File: src/rtl/targeting_pkg.sv
// Shared constants, state encoding and sensor pattern helpers for the targeting sequencer.
package targeting_pkg;

  localparam int SENSOR_W_DEF     = 3;
  localparam int CALIB_CYCLES_DEF = 2;
  localparam int WINDOW_LEN_DEF   = 16;
  localparam int HITS_REQ_DEF     = 2;
  localparam int FIRE_LEN_DEF     = 1;
  localparam int COOLDOWN_DEF     = 8;

  typedef logic [2:0] state_t;

  localparam state_t ST_IDLE      = 3'd0;
  localparam state_t ST_CALIB     = 3'd1;
  localparam state_t ST_GATE_LEFT = 3'd2;
  localparam state_t ST_WINDOW    = 3'd3;
  localparam state_t ST_FIRE      = 3'd4;
  localparam state_t ST_COOLDOWN  = 3'd5;

  // Patterns are built 32 bits wide; callers truncate to their bus width (w < 32).
  function automatic logic [31:0] cal_pat(input int unsigned w);
    return (32'd1 << w) - 32'd1;
  endfunction

  function automatic logic [31:0] gl_pat(input int unsigned w);
    return (w > 32'd0) ? 32'd1 : 32'd0;
  endfunction

  function automatic logic [31:0] gc_pat(input int unsigned w);
    return 32'd1 << (w / 32'd2);
  endfunction

  function automatic logic [31:0] hit_pat(input int unsigned w);
    return 32'd1 << (w - 32'd1);
  endfunction

  function automatic logic [31:0] abort_pat(input int unsigned w);
    return hit_pat(w) | gl_pat(w);
  endfunction

endpackage

File: src/rtl/targeting_window_ctr.sv
// Window cycle and hit counters; flags the last window cycle and when one more hit completes the count.
module targeting_window_ctr #(
  parameter int WINDOW_LEN = 16,
  parameter int HITS_REQ   = 2
) (
  input  logic clk,
  input  logic rst_n,
  input  logic clr_i,
  input  logic start_i,
  input  logic step_i,
  input  logic hit_i,
  output logic last_cycle_o,
  output logic hits_done_o
);

  localparam int CYC_W = $clog2(WINDOW_LEN + 1);
  localparam int HIT_W = $clog2(HITS_REQ + 1);

  logic [CYC_W-1:0] cycle_q, cycle_d;
  logic [HIT_W-1:0] hits_q, hits_d;

  // Next-state for both counters; both saturate rather than wrap.
  always_comb begin
    cycle_d = cycle_q;
    hits_d  = hits_q;
    if (clr_i) begin
      cycle_d = CYC_W'(0);
      hits_d  = HIT_W'(0);
    end else if (start_i) begin
      cycle_d = CYC_W'(1);
      hits_d  = HIT_W'(0);
    end else if (step_i) begin
      if (hit_i && (hits_q < HIT_W'(HITS_REQ))) begin
        hits_d = hits_q + HIT_W'(1);
      end else begin
        hits_d = hits_q;
      end
      if (cycle_q < CYC_W'(WINDOW_LEN)) begin
        cycle_d = cycle_q + CYC_W'(1);
      end else begin
        cycle_d = cycle_q;
      end
    end else begin
      cycle_d = cycle_q;
      hits_d  = hits_q;
    end
  end

  // Counter registers.
  always_ff @(posedge clk or negedge rst_n) begin
    if (!rst_n) begin
      cycle_q <= CYC_W'(0);
      hits_q  <= HIT_W'(0);
    end else begin
      cycle_q <= cycle_d;
      hits_q  <= hits_d;
    end
  end

  assign last_cycle_o = (cycle_q == CYC_W'(WINDOW_LEN));
  assign hits_done_o  = (hits_q == HIT_W'(HITS_REQ - 1));

endmodule

File: src/rtl/targeting_controller.sv
// Proton targeting sequencer: calibration/gate detection, hit window, fire pulse, cooldown and shot counter.
module targeting_controller import targeting_pkg::*; #(
  parameter int SENSOR_W     = SENSOR_W_DEF,
  parameter int CALIB_CYCLES = CALIB_CYCLES_DEF,
  parameter int WINDOW_LEN   = WINDOW_LEN_DEF,
  parameter int HITS_REQ     = HITS_REQ_DEF,
  parameter int FIRE_LEN     = FIRE_LEN_DEF,
  parameter int COOLDOWN     = COOLDOWN_DEF
) (
  input  logic                clk,
  input  logic                rst_n,
  input  logic                arm_en,
  input  logic [SENSOR_W-1:0] sensor_in,
  output logic                proton_fire,
  output logic                abort_o,
  output logic                timeout_o,
  output logic                busy,
  output logic [2:0]          state_o,
  output logic [7:0]          fire_count
);

  localparam int CAL_W  = $clog2(CALIB_CYCLES + 1);
  localparam int FIRE_W = $clog2(FIRE_LEN + 1);
  localparam int CD_W   = (COOLDOWN > 0) ? $clog2(COOLDOWN + 1) : 1;

  localparam logic [SENSOR_W-1:0] PAT_CAL   = SENSOR_W'(cal_pat(SENSOR_W));
  localparam logic [SENSOR_W-1:0] PAT_GL    = SENSOR_W'(gl_pat(SENSOR_W));
  localparam logic [SENSOR_W-1:0] PAT_GC    = SENSOR_W'(gc_pat(SENSOR_W));
  localparam logic [SENSOR_W-1:0] PAT_HIT   = SENSOR_W'(hit_pat(SENSOR_W));
  localparam logic [SENSOR_W-1:0] PAT_ABORT = SENSOR_W'(abort_pat(SENSOR_W));

  state_t            state_q, state_d;
  logic [CAL_W-1:0]  cal_cnt_q, cal_cnt_d;
  logic [FIRE_W-1:0] fire_cnt_q, fire_cnt_d;
  logic [CD_W-1:0]   cd_cnt_q, cd_cnt_d;
  logic              fire_q, fire_d;
  logic              abort_q, abort_d;
  logic              timeout_q, timeout_d;
  logic              busy_q;
  logic [7:0]        fire_count_q, fire_count_d;

  logic is_cal_s, is_gl_s, is_gc_s, is_hit_s, is_abort_s;
  logic win_clr_s, win_start_s, win_step_s;
  logic last_cycle_s, hits_done_s;

  assign is_cal_s   = (sensor_in == PAT_CAL);
  assign is_gl_s    = (sensor_in == PAT_GL);
  assign is_gc_s    = (sensor_in == PAT_GC);
  assign is_hit_s   = (sensor_in == PAT_HIT);
  assign is_abort_s = (sensor_in == PAT_ABORT);

  targeting_window_ctr #(
    .WINDOW_LEN (WINDOW_LEN),
    .HITS_REQ   (HITS_REQ)
  ) u_window_ctr (
    .clk          (clk),
    .rst_n        (rst_n),
    .clr_i        (win_clr_s),
    .start_i      (win_start_s),
    .step_i       (win_step_s),
    .hit_i        (is_hit_s),
    .last_cycle_o (last_cycle_s),
    .hits_done_o  (hits_done_s)
  );

  // Sequencer next-state; disarm is only honoured before the fire commitment.
  always_comb begin
    state_d      = state_q;
    cal_cnt_d    = cal_cnt_q;
    fire_cnt_d   = fire_cnt_q;
    cd_cnt_d     = cd_cnt_q;
    fire_d       = fire_q;
    abort_d      = 1'b0;
    timeout_d    = 1'b0;
    fire_count_d = fire_count_q;
    win_clr_s    = 1'b0;
    win_start_s  = 1'b0;
    win_step_s   = 1'b0;
    case (state_q)
      ST_IDLE: begin
        if (arm_en && is_cal_s) begin
          state_d   = ST_CALIB;
          cal_cnt_d = CAL_W'(1);
        end else begin
          cal_cnt_d = CAL_W'(0);
        end
      end
      ST_CALIB: begin
        if (!arm_en) begin
          state_d   = ST_IDLE;
          cal_cnt_d = CAL_W'(0);
        end else if (cal_cnt_q < CAL_W'(CALIB_CYCLES)) begin
          if (is_cal_s) begin
            cal_cnt_d = cal_cnt_q + CAL_W'(1);
          end else begin
            state_d   = ST_IDLE;
            cal_cnt_d = CAL_W'(0);
          end
        end else begin
          state_d   = is_gl_s ? ST_GATE_LEFT : ST_IDLE;
          cal_cnt_d = CAL_W'(0);
        end
      end
      ST_GATE_LEFT: begin
        if (arm_en && is_gc_s) begin
          state_d     = ST_WINDOW;
          win_start_s = 1'b1;
        end else begin
          state_d = ST_IDLE;
        end
      end
      ST_WINDOW: begin
        if (!arm_en) begin
          state_d   = ST_IDLE;
          win_clr_s = 1'b1;
        end else if (is_abort_s) begin
          state_d   = ST_IDLE;
          abort_d   = 1'b1;
          win_clr_s = 1'b1;
        end else if (is_hit_s && hits_done_s) begin
          state_d      = ST_FIRE;
          fire_d       = 1'b1;
          fire_cnt_d   = FIRE_W'(1);
          fire_count_d = (fire_count_q == 8'hFF) ? 8'hFF : fire_count_q + 8'd1;
          win_clr_s    = 1'b1;
        end else if (last_cycle_s) begin
          state_d   = ST_IDLE;
          timeout_d = 1'b1;
          win_clr_s = 1'b1;
        end else begin
          win_step_s = 1'b1;
        end
      end
      ST_FIRE: begin
        if (fire_cnt_q == FIRE_W'(FIRE_LEN)) begin
          fire_d     = 1'b0;
          fire_cnt_d = FIRE_W'(0);
          if (COOLDOWN == 0) begin
            state_d = ST_IDLE;
          end else begin
            state_d  = ST_COOLDOWN;
            cd_cnt_d = CD_W'(1);
          end
        end else begin
          fire_cnt_d = fire_cnt_q + FIRE_W'(1);
        end
      end
      ST_COOLDOWN: begin
        if (cd_cnt_q == CD_W'(COOLDOWN)) begin
          state_d  = ST_IDLE;
          cd_cnt_d = CD_W'(0);
        end else begin
          cd_cnt_d = cd_cnt_q + CD_W'(1);
        end
      end
      default: begin
        state_d    = ST_IDLE;
        cal_cnt_d  = CAL_W'(0);
        fire_cnt_d = FIRE_W'(0);
        cd_cnt_d   = CD_W'(0);
        fire_d     = 1'b0;
        win_clr_s  = 1'b1;
      end
    endcase
  end

  // State, timers and registered outputs.
  always_ff @(posedge clk or negedge rst_n) begin
    if (!rst_n) begin
      state_q      <= ST_IDLE;
      cal_cnt_q    <= CAL_W'(0);
      fire_cnt_q   <= FIRE_W'(0);
      cd_cnt_q     <= CD_W'(0);
      fire_q       <= 1'b0;
      abort_q      <= 1'b0;
      timeout_q    <= 1'b0;
      busy_q       <= 1'b0;
      fire_count_q <= 8'd0;
    end else begin
      state_q      <= state_d;
      cal_cnt_q    <= cal_cnt_d;
      fire_cnt_q   <= fire_cnt_d;
      cd_cnt_q     <= cd_cnt_d;
      fire_q       <= fire_d;
      abort_q      <= abort_d;
      timeout_q    <= timeout_d;
      busy_q       <= (state_d != ST_IDLE);
      fire_count_q <= fire_count_d;
    end
  end

  assign proton_fire = fire_q;
  assign abort_o     = abort_q;
  assign timeout_o   = timeout_q;
  assign busy        = busy_q;
  assign state_o     = state_q;
  assign fire_count  = fire_count_q;

endmodule

File: config.mk
export PLATFORM = asap7
export DESIGN_NAME = targeting_controller
export DESIGN_NICKNAME = d
export VERILOG_FILES = /design/src/rtl/targeting_pkg.sv /design/src/rtl/targeting_window_ctr.sv /design/src/rtl/targeting_controller.sv
export SDC_FILE = /design/constraint.sdc
export NUM_CORES = 1
export LEC_CHECK = 0
export BUFFER_PORTS_ARGS = -buffer_cell BUFx2_ASAP7_75t_R
export CAP_MARGIN = 20
export CORE_MARGIN = 1.5
export CORE_UTILIZATION = 49
export CORNER = BC
export DETAILED_ROUTE_END_ITERATION = 10
export PLACE_DENSITY = 0.7
export SLEW_MARGIN = 20
export SYNTH_ARGS = -nofsm -noshare
export SYNTH_HDL_FRONTEND = slang
export SYNTH_SLANG_ARGS = --single-unit
File: constraint.sdc
# times in ps, capacitances in fF
create_clock -name clk -period 350 [get_ports clk]
set_input_delay 35 -clock clk [delete_from_list [all_inputs] [get_ports clk]]
set_output_delay 35 -clock clk [all_outputs]
set_load 0.5 [all_outputs]
== Yosys cells after proc, flatten, opt, wreduce, memory -nomap -nowiden ==
Cells that the tools add are included.
Cells by class
  equal/unequal tests: 18
  add/sub/neg operators: 6
  reduce and logical (&&, ||, !) cells: 19
  bitwise gates (word level): 3
  multiplexer cells: 56
  magnitude comparators: 3
Operators by type and width (count)
  two-way mux 3 bit: 10
  two-way mux 1 bit: 24
  two-way mux 5 bit: 4
  two-way mux 2 bit: 9
  case mux 3 bit (6 select lines): 1
  equality test 3 bit (second input constant): 5
  case mux 4 bit (3 select lines): 1
  nonzero test 3 bit: 4
  OR reduction 4 bit: 3
  equality test 3 x 2 -> 1 bit (second input constant): 3
  adder 8 x 1 -> 8 bit (second input constant): 1
  equality test 8 bit (second input constant): 1
  two-way mux 4 bit: 2
  two-way mux 8 bit: 1
  inequality test 2 bit (second input constant): 4
  AND reduction 4 bit: 2
  equality test 3 x 1 -> 1 bit (second input constant): 2
  case mux 1 bit (3 select lines): 2
  case mux 2 bit (3 select lines): 1
  AND reduction 2 bit: 3
  adder 5 x 1 -> 5 bit (second input constant): 1
  equality test 5 bit (second input constant): 1
  < comparator 5 bit (second input constant): 1
  AND reduction 5 bit: 1
  other kinds (11): 18
Storage, ports and cells
  logic and storage cells: 116
  input port bits: 6
  output and inout bits: 15
  bits in registers: 29

== Longest topological paths before layout ==
Gate-level depths: netlist (run 1).
  word-level depth: 9
  mapped depth: 7
  mapped depth without buffers: 5

== Modules after synthesis ==
A second synthesis (run 1) with hierarchy kept.
Second synthesis, totals
  cells, all modules: 179
  area, all modules: 24.261 um^2
By module, submodules not included
  targeting_controller: times used 1, cells each 143, area an instance 18.837 um^2
  targeting_window_ctr: times used 1, cells each 36, area an instance 5.424 um^2

== Least setup slack after synthesis (run 1) ==
OpenSTA, ideal clock, no wires.
  kind: reg2reg
  start point: reg state_q[1] (netlist: state_o[1])
  end point: reg u_window_ctr.hits_q[0]
  arrival time: 185.9 ps
  buffers on the path: 2
  data required time: 334.6 ps
  path slack: 148.7 ps
  stages on the path, launching flop included: 7
  cell sequence: DFFASRHQNx1 -> BUFx3 -> OR3x1 -> OR4x1 -> BUFx3 -> OR5x1 -> AOI22x1
On the way
  word-level cells in the longest chain between the ends: 5
  elaborated cells between the ends (all ways): 15
  those cells by class: eq/ne: 5; mux: 5; reduce/logical: 5
RTL lines
  start: declaration: RTL line targeting_controller.sv:32  | state_t state_q, state_d;
  start signal: assignment: RTL line targeting_controller.sv:180  | state_q <= state_d;
  equality test 3 bit (tied with other cells): RTL line targeting_controller.sv:79  | case (state_q)
  OR reduction 5 bit (no source line)
  case mux 1 bit (2 select lines): RTL line targeting_controller.sv:79
  nonzero test 3 bit (no source line)
  AND reduction 2 bit (no source line)
  end signal: assignment: RTL line targeting_window_ctr.sv:56  | hits_q <= hits_d;
  end: declaration: RTL line targeting_window_ctr.sv:20  | logic [HIT_W-1:0] hits_q, hits_d;
Parallel ways exist; a longest one is shown, timed or not.
A chain may end at the register's enable or synchronous reset.

== Final worst setup path (run 1) ==
  start point: reg state_q[2] (netlist: state_o[2])
  end point: reg u_window_ctr.hits_q[0]
The elaborated chain is that of the path after synthesis.

==> results.md, run 1 <==
- Status: complete, no violations
- Post_cts resized: 0
- DRT antenna net count: 0
- Reg clk slew, reported paths: 22 ps
- Crit share post-route: 0.678
- PortBufs: 20
- Slew Limit Fails: 0
- Sequential cell fraction of total power: 0.391
- Clock power frac: 0.550
- Starting density of the core: 0.514
- Ys flop type: DFFASRHQNx1
- Root buffer cell: BUFx2
- DRC: 0
- Via Count: 1892
- Post-placement cell area: 27.9 sq um
- Global-route wire length before repair: 743 um
- Crit path kind: register to register
- Total core area: 47.4 sq um
- Grt ovf: 0
- Nets: 238
- Req. time, crit path: 373 ps
- Tot Pwr: 0.000195 W
- R2R Setup Slk: 113 ps
- Syn. warnings: 1
- Max_slew headroom: 0.711
- Area Growth Syn to Fin: 18.6%
- Boundary Pins: 21
- Final GP Congestion: 0.507
- Async set-reset flop share out of synthesis: 1.00
- Setup Skew: 3.27 ps
- Crit path time final: 237 ps
- Vias per Instance: 6.69
- Switching power total: 0.0000528 W
- HPWL after detailed placement: 343 um
- Distinct cells, synth: 27
- Sw Share: 0.271
- Crit. End Element: register
- Worst path top cell family by delay: simple AND/OR/NAND/NOR gates
- N_diodes: 0
- Power Density: 6750 nW/um^2
- Critical Path AT: 260 ps
- Gate power share: 0.059
- Share of cells above drive strength 1: 0.240
- Final wirelength: 461 um
- Initial drt markers: 48
- Clk buf depth: 2
- Largest net degree at the start of global routing: 30
- Critical path buffers and inverters: 0
- Die Ht: 10.0 um
- Clock latency on the worst-skew pair: 37 ps
- Most frequent cells in the layout: INVx1 (34), DFFASRHQNx1 (29), TIEHIx1 (29)
- Fin area: 28.9 sq um
- Die area: 101 sq um
- Hold WC Path Type: input pin to async pin
- Max Fclk: 4210 MHz
- Initial DRT Pass Iterations: 2
- Hold_buf cts: 0
- Worst slew pin tran: 92.4 ps
- Worst path max stage delay: 72 ps
- Vias in the first global route: 1607
- CTS tree: built
- Synthesized instance count: 184
- Startpoint class of the critical path: register
- Synthesized flop and latch total: 29
- RSZ-0062 raised after global routing: false
- GRT Total Usage: 0.0569
- Setup Buffers After CTS: 0
- Number of max-cap violations: 0
- Cells along the critical path: NAND2x1 > OR3x1 > OR4x1 > OR5x1 > AOI22x1
- Register area share after synthesis: 0.452
- Die W: 10.0 um
- FP Rows: 25
- Clock sinks: 29
- Commonest non-fill, non-tap cell in the layout: INVx1
- H-Tree Depth: 2
- Slowest-stage cell, CP: DFFASRHQNx1
- Syn_area_per_cell: 0.132 sq um
- # setup viols final: 0
- Setup TNS: 0 ps
- P_leak: 14.9 nW
- WL per Instance: 1.63 um
- Total CTS buffers: 5
- CP Max Fanout: 13
- Cell Area, Synth: 24.3 sq um
- Cell Int Power: 0.000142 W
- Final Hold Violating Endpoints: 0
- Maximum vdd drop: 0.00253 V
path summary, 6_finish.rpt:
check | startpoint | endpoint | cells past startpoint
setup / recovery | state_o[2] | u_window_ctr.hits_q[0] | 5
hold / removal | rst_n | fire_count[0] | 1
setup reg to reg | state_o[2] | u_window_ctr.hits_q[0] | 5
hold reg to reg | cd_cnt_q[3] | cd_cnt_q[3] | 1
max in group asynchronous | rst_n | u_window_ctr.hits_q[1] | 1
min in group clk | sensor_in[1] | abort_o | 3
power groups by stage:
stage	registers, W	logic (W)	clock network [W]
global route	0.0000762	0.0000122	0.000112
finish	0.0000762	0.0000115	0.000107
global placement	0.0000787	0.0000113	0
detailed placement	0.0000787	0.0000113	0
floorplan	0.0000784	0.00000621	0
CTS	0.0000762	0.0000113	0.000109
cell usage after synthesis, types with 2 or more instances:
| master | count | share of area |
|---|---|---|
| DFFASRHQNx1 | 29 | 0.45 |
| AOI22x1 | 2 | 0.012 |
| INVx2 | 2 | 0.0048 |
| OR2x2 | 3 | 0.011 |
| AO21x1 | 11 | 0.040 |
| AND4x1 | 4 | 0.017 |
| OR4x1 | 6 | 0.025 |
| OR5x1 | 9 | 0.043 |
| BUFx2 | 4 | 0.012 |
| AND2x2 | 7 | 0.025 |
| AND3x1 | 10 | 0.036 |
| AND5x1 | 5 | 0.024 |
| BUFx3 | 3 | 0.011 |
| OAI21x1 | 3 | 0.014 |
| NAND2x1 | 13 | 0.047 |
| NOR2x1 | 3 | 0.011 |
| INVx1 | 34 | 0.061 |
| OA21x2 | 11 | 0.046 |
| AOI21x1 | 7 | 0.034 |
| OA211x2 | 2 | 0.0096 |
| OR3x1 | 10 | 0.036 |
logic make-up after synthesis:
kind of cell,after synthesis,share of synthesized area
xor gates and xnor gates,2,0.0132
AOI/OAI and AO/OA,38,0.166
DFF,29,0.452
and+or+nand+nor,71,0.279
buffers and inverters,43,0.0887
other,1,0.00180
registers in the layout, summed over array words and instances (netlist names):
register	count
abort_o	1
cal_cnt_q	2
proton_fire	1
busy	1
cd_cnt_q	4
state_o	3
u_window_ctr.cycle_q	5
timeout_o	1
fire_cnt_q	1
u_window_ctr.hits_q	2
fire_count	8
through the flow:
stage / cells / utilization / setup slack (ps) / hold slack [ps]
after detailed placement: 275 / 0.589 / 118 / 38.1
after global placement: 275 / 0.589 / 122 / 38.6
final: 283 / 0.609 / 113 / 10.0
after CTS: 283 / 0.609 / 114 / 10.9
after global routing: 283 / 0.609 / 107 / 11.6
after floorplan: 212 / - / 149 / 18.1
final cells by class:
class                      instances  area (sq um)
multi-input combinational        111          11.1
fill                             275          18.5
tie                               29          1.27
tap                               50          1.46
sequential                        29          11.0
inverter                          36          1.60
clock buffer                       8         0.948
timing repair buffer              20          1.46
metal layers:
layer	routed length [um]	track usage	vias up
M7	0	0	-
M6	0	0	0
M5	6	0.0122	0
M4	60	0.0276	8
M3	213	0.109	140
M2	181	0.128	1041
M1	-	-	703
(Power assumes the default switching activity.)
==> run 2: changes to the inputs <==
==> constraint.sdc (replaced) <==
# times in ps, capacitances in fF
create_clock -name clk -period 240 [get_ports clk]
set_input_delay 24 -clock clk [delete_from_list [all_inputs] [get_ports clk]]
set_output_delay 24 -clock clk [all_outputs]
set_load 0.5 [all_outputs]
==> run 2 against run 1 <==
Net effect: hold slack worse by 0.63 ps; via count is 3.4% lower; non-clock buffer count is 4 higher; die area stayed put; highest routed layer unchanged; count of clock-buffer cells in the layout stayed put; sequential share of layout area is 0.38 points lower; clock power is 42% higher; cell area is 1.0% higher; critical path depth is 1 lower; largest power group unchanged; critical endpoint unchanged; setup slack worse by 84 ps.
==> results.md, run 2 (synthesis results as in run 1) <==
- Root buffer cell: BUFx2
- WL per Instance: 1.58 um
- Global-route wire length before repair: 726 um
- N_diodes: 0
- FP Rows: 25
- Commonest non-fill, non-tap cell in the layout: INVx1
- Worst slew pin tran: 103 ps
- Gate power share: 0.061
- WL M3: 213 um
- Area Growth Syn to Fin: 19.8%
- Clk buf depth: 2
- HPWL after detailed placement: 346 um
- Cells along the critical path: OR3x1 > OR4x1 > OR5x1 > AOI22x1
- Total CTS buffers: 5
- Sw Share: 0.274
- # setup viols final: 0
- Crit. End Element: register
- Die W: 10.0 um
- Clock sinks: 29
- DRC: 0
- Critical path buffers and inverters: 0
- Max Fclk: 4730 MHz
- Maximum vdd drop: 0.00390 V
- Crit path time final: 211 ps
- Routed length on M4: 41 um
- Filler instances: 266
- Req. time, crit path: 263 ps
- Initial DRT Pass Iterations: 3
- Cell Int Power: 0.000204 W
- Startpoint class of the critical path: register
- Clock latency on the worst-skew pair: 37 ps
- Nets: 242
- Most frequent cells in the layout: INVx1 (34), DFFASRHQNx1 (29), TIEHIx1 (29)
- Sequential cell fraction of total power: 0.397
- Worst path max stage delay: 69 ps
- Vias in the first global route: 1609
- Status: complete, no violations
- Vias per Instance: 6.37
- Total core area: 47.4 sq um
- CP Max Fanout: 11
- Largest net degree at the start of global routing: 30
- Power Density: 9620 nW/um^2
- Slowest-stage cell, CP: DFFASRHQNx1
- Post_cts resized: 0
- Top sig layer: M5
- Number of max-cap violations: 0
- P_leak: 15.4 nW
- GRT Total Usage: 0.0567
- Critical Path AT: 235 ps
- Die area: 101 sq um
- Final worst slack: 28.8 ps
- DRT antenna net count: 0
- Clock power frac: 0.543
- Reg clk slew, reported paths: 20 ps
- Place WS: 31.5 ps
- Worst R2R Path Depth: 4
- CTS tree: built
- Crit path kind: register to register
- Max_slew headroom: 0.678
- Slew Limit Fails: 0
- Switching power total: 0.0000768 W
- Worst path top cell family by delay: simple AND/OR/NAND/NOR gates
- PortBufs: 20
- Boundary Pins: 21
- Starting density of the core: 0.514
- Initial drt markers: 38
- H-Tree Depth: 2
- Share of cells above drive strength 1: 0.253
- Length of routed wiring on M2: 192 um
- Die Ht: 10.0 um
- Largest register FFs: 8
- Final Hold Violating Endpoints: 0
- Setup TNS: 0 ps
- Via Count: 1828
- Number of cells on the critical path: 4
- Hold WC Path Type: input pin to async pin
- Final GP Congestion: 0.523
- RSZ-0062 raised after global routing: false
- Final wirelength: 454 um
- Crit share post-route: 0.880
- Setup Skew: 3.19 ps
- Grt ovf: 0
## run 2: worst reg2reg max path: stages (launching register included)
cell and delay [ps]:
DFFASRHQNx1 69, OR3x1 38, OR4x1 41, OR5x1 39, AOI22x1 11
## run 2: worst paths after layout
kind,start,to,slack (ps)
setup / recovery,state_o[0],u_window_ctr.hits_q[0],29
hold / removal,rst_n,cd_cnt_q[3],9
setup reg to reg,state_o[0],u_window_ctr.hits_q[0],29
hold reg to reg,cd_cnt_q[3],cd_cnt_q[3],39
max in group asynchronous,rst_n,cd_cnt_q[2],204
min in group clk,sensor_in[1],u_window_ctr.hits_q[0],11
## run 2: metal layers
| metal | track usage | vias to the layer above |
|---|---|---|
| M7 | 0 | - |
| M6 | 0 | 0 |
| M5 | 0.0126 | 0 |
| M4 | 0.0235 | 9 |
| M3 | 0.104 | 102 |
| M2 | 0.137 | 1006 |
| M1 | - | 711 |
## run 2: final cells by class
| cell class | instances | area (sq um) | area share |
|---|---|---|---|
| clock buffer | 8 | 0.904 | 0.0310 |
| inverter | 36 | 1.60 | 0.0550 |
| multi-input combinational | 111 | 11.1 | 0.382 |
| sequential | 29 | 11.0 | 0.377 |
| tap | 50 | 1.46 | 0.0500 |
| tie | 29 | 1.27 | 0.0435 |
| timing repair buffer | 24 | 1.79 | 0.0615 |
## run 2: repair_timing
action	4_1_cts	5_1_grt
setup buffers	0	0
hold buffers	0	1
setup endpoints to repair	0	0
hold endpoints to repair	0	3
## run 2: power by group through the flow
stage | sequential, W | combinational, W | clock, W
after floorplan | 0.000114 | 0.00000906 | 0
after global placement | 0.000115 | 0.0000165 | 0
after detailed placement | 0.000115 | 0.0000164 | 0
after CTS | 0.000111 | 0.0000164 | 0.000154
after global routing | 0.000111 | 0.0000181 | 0.000160
final | 0.000111 | 0.0000170 | 0.000152
## run 2: through the flow
stage	cell area, sq um	cells	util	power [W]	hold WS (ps)
after CTS	29.1	286	0.614	0.000282	0.746
final	29.2	287	0.615	0.000280	9.39
after floorplan	25.6	212	-	0.000123	7.10
after detailed placement	28.2	278	0.595	0.000131	38.5
after global placement	28.2	278	0.595	0.000131	38.4
after global routing	29.2	287	0.615	0.000290	8.19
==> run 3: changes to the inputs <==
--- a/config.mk
+++ b/config.mk
@@ -7,11 +7,13 @@
 export LEC_CHECK = 0
 export BUFFER_PORTS_ARGS = -buffer_cell BUFx2_ASAP7_75t_R
 export CAP_MARGIN = 20
+export CELL_PAD_IN_SITES_DETAIL_PLACEMENT = 1
+export CELL_PAD_IN_SITES_GLOBAL_PLACEMENT = 1
 export CORE_MARGIN = 1.5
-export CORE_UTILIZATION = 49
+export CORE_UTILIZATION = 46
 export CORNER = BC
 export DETAILED_ROUTE_END_ITERATION = 10
-export PLACE_DENSITY = 0.7
+export PLACE_DENSITY_LB_ADDON = 0.1
 export SLEW_MARGIN = 20
 export SYNTH_ARGS = -nofsm -noshare
 export SYNTH_HDL_FRONTEND = slang
==> run 3 against run 2 <==
Net effect: total power is 2.0% higher; combinational power about the same; global-route usage is 0.49 points higher; via count increased by 3.2%; setup slack got worse by 0.18 ps; hold slack lost 1.3 ps; maximum frequency about the same; cell area rose by 0.35%; sequential power barely moved; count of clock-buffer cells in the layout did not move; critical path depth increased by 1; clock power up 4%; critical endpoint unchanged.
==> results.md, run 3 (synthesis results as in run 1) <==
- Status: complete, no violations
- Initial DRT Pass Iterations: 3
- P_leak: 15.5 nW
- Hold WC Path Type: input pin to async pin
- R2R Setup Slk: 29 ps
- Setup TNS: 0 ps
- Total core area: 50.8 sq um
- FP Rows: 26
- N_diodes: 0
- WL per Instance: 1.85 um
- Initial drt markers: 29
- Cell Int Power: 0.000208 W
- CTS tree: built
- Crit path time final: 211 ps
- Nets: 242
- Setup Skew: 2.89 ps
- HPWL after detailed placement: 417 um
- DRT antenna net count: 0
- Most frequent cells in the layout: INVx1 (34), DFFASRHQNx1 (29), TIEHIx1 (29)
- Number of max-cap violations: 0
- Total CTS buffers: 5
- Crit path kind: register to register
- Maximum vdd drop: 0.00207 V
- Share of cells above drive strength 1: 0.253
- Hold slack: 8.08 ps
- H-Tree Depth: 2
- Final Hold Violating Endpoints: 0
- Die area: 106 sq um
- Power Density: 9770 nW/um^2
- CP Max Fanout: 8
- RSZ-0062 raised after global routing: false
- Slew Limit Fails: 0
- Die W: 10.3 um
- Commonest non-fill, non-tap cell in the layout: INVx1
- R2r endpoint: u_window_ctr.hits_q[0]
- PortBufs: 20
- # setup viols final: 0
- Post_cts resized: 0
- Boundary Pins: 21
- Req. time, crit path: 263 ps
- Post-Layout Cell Count: 289
- Crit. End Element: register
- Gate power share: 0.060
- Area Growth Syn to Fin: 20.3%
- GRT Total Usage: 0.0616
- Startpoint class of the critical path: register
- Largest net degree at the start of global routing: 30
- FF-to-FF Start: state_o[2]
- Clock latency on the worst-skew pair: 37 ps
- Global-route wire length before repair: 859 um
- Final wirelength: 536 um
- Root buffer cell: BUFx2
- Worst slew pin tran: 99.9 ps
- Die Ht: 10.3 um
- Clk buf depth: 2
- Sequential cell fraction of total power: 0.389
- Clock sinks: 29
- Worst R2R Path Depth: 5
- Hold_buf cts: 0
- Final GP Congestion: 0.542
- Placed cell count: 280
- Reg clk slew, reported paths: 21 ps
- Max Fclk: 4730 MHz
- Via Count: 1887
- Grt ovf: 0
- Starting density of the core: 0.479
- Largest register FFs: 8
- Setup Buffers After CTS: 0
- DRC: 0
- Vias per Instance: 6.53
- Crit share post-route: 0.881
- Clock power frac: 0.551
- Sw Share: 0.274
- Max_slew headroom: 0.688
- Vias in the first global route: 1791
- Critical Path AT: 235 ps
- Filler instances: 386
- Switching power total: 0.0000784 W
==> run 3: changes by cell type in the layout (fill, tap and decap cells not counted) <==
cell    change
BUFx2       -1
BUFx8       +2
BUFx12      -1
==> run 3: stage by stage <==
stage                     total power (W)  area [sq um]   util  worst slack [ps]
after detailed placement         0.000131          28.2  0.556              33.3
final                            0.000286          29.3  0.576              28.6
after floorplan                  0.000123          25.6      -              38.7
after CTS                        0.000286          29.2  0.575              29.6
after global routing             0.000293          29.3  0.576              23.1
after global placement           0.000131          28.2  0.556              38.0
==> run 3: layer usage <==
| metal | share of wire | GRT usage | vias up | routed length, um |
|---|---|---|---|---|
| M4 | 0.056 | 0.0171 | 19 | 30 |
| M3 | 0.54 | 0.135 | 87 | 288 |
| M2 | 0.38 | 0.126 | 1070 | 205 |
| M5 | 0.022 | 0.0196 | 0 | 12 |
| M1 | - | - | 711 | - |
| M6 | 0 | 0 | 0 | 0 |
| M7 | 0 | 0 | - | 0 |
==> run 3: how the worst max path moves through the flow <==
stage	from	cells past startpoint	slack, ps	end
after global placement	state_o[0]	4	38	u_window_ctr.hits_q[0]
after global routing	state_o[0]	4	23	u_window_ctr.hits_q[0]
final	state_o[2]	5	29	u_window_ctr.hits_q[0]
after detailed placement	state_o[2]	5	33	u_window_ctr.hits_q[0]
after CTS	state_o[2]	5	30	u_window_ctr.hits_q[0]
after floorplan	state_o[1]	6	39	u_window_ctr.hits_q[0]
==> run 3: final cells by class <==
class | instances | area [sq um] | share of cell area
timing repair buffer | 24 | 1.79 | 0.0613
multi-input combinational | 111 | 11.1 | 0.381
clock buffer | 8 | 0.948 | 0.0324
sequential | 29 | 11.0 | 0.376
tie | 29 | 1.27 | 0.0433
tap | 52 | 1.52 | 0.0518
inverter | 36 | 1.60 | 0.0548
==> run 3: worst max-delay path, cell delays in order, from the launching register on <==
cell and delay [ps]:
DFFASRHQNx1 62, NAND2x1 15, OR3x1 31, OR4x1 39, OR5x1 38, AOI22x1 11
==> run 3: power groups by stage <==
stage	clock network (W)	logic [W]	registers, W
global placement	0	0.0000164	0.000115
floorplan	0	0.00000906	0.000114
global route	0.000164	0.0000184	0.000111
CTS	0.000158	0.0000167	0.000111
detailed placement	0	0.0000166	0.000115
finish	0.000158	0.0000172	0.000111
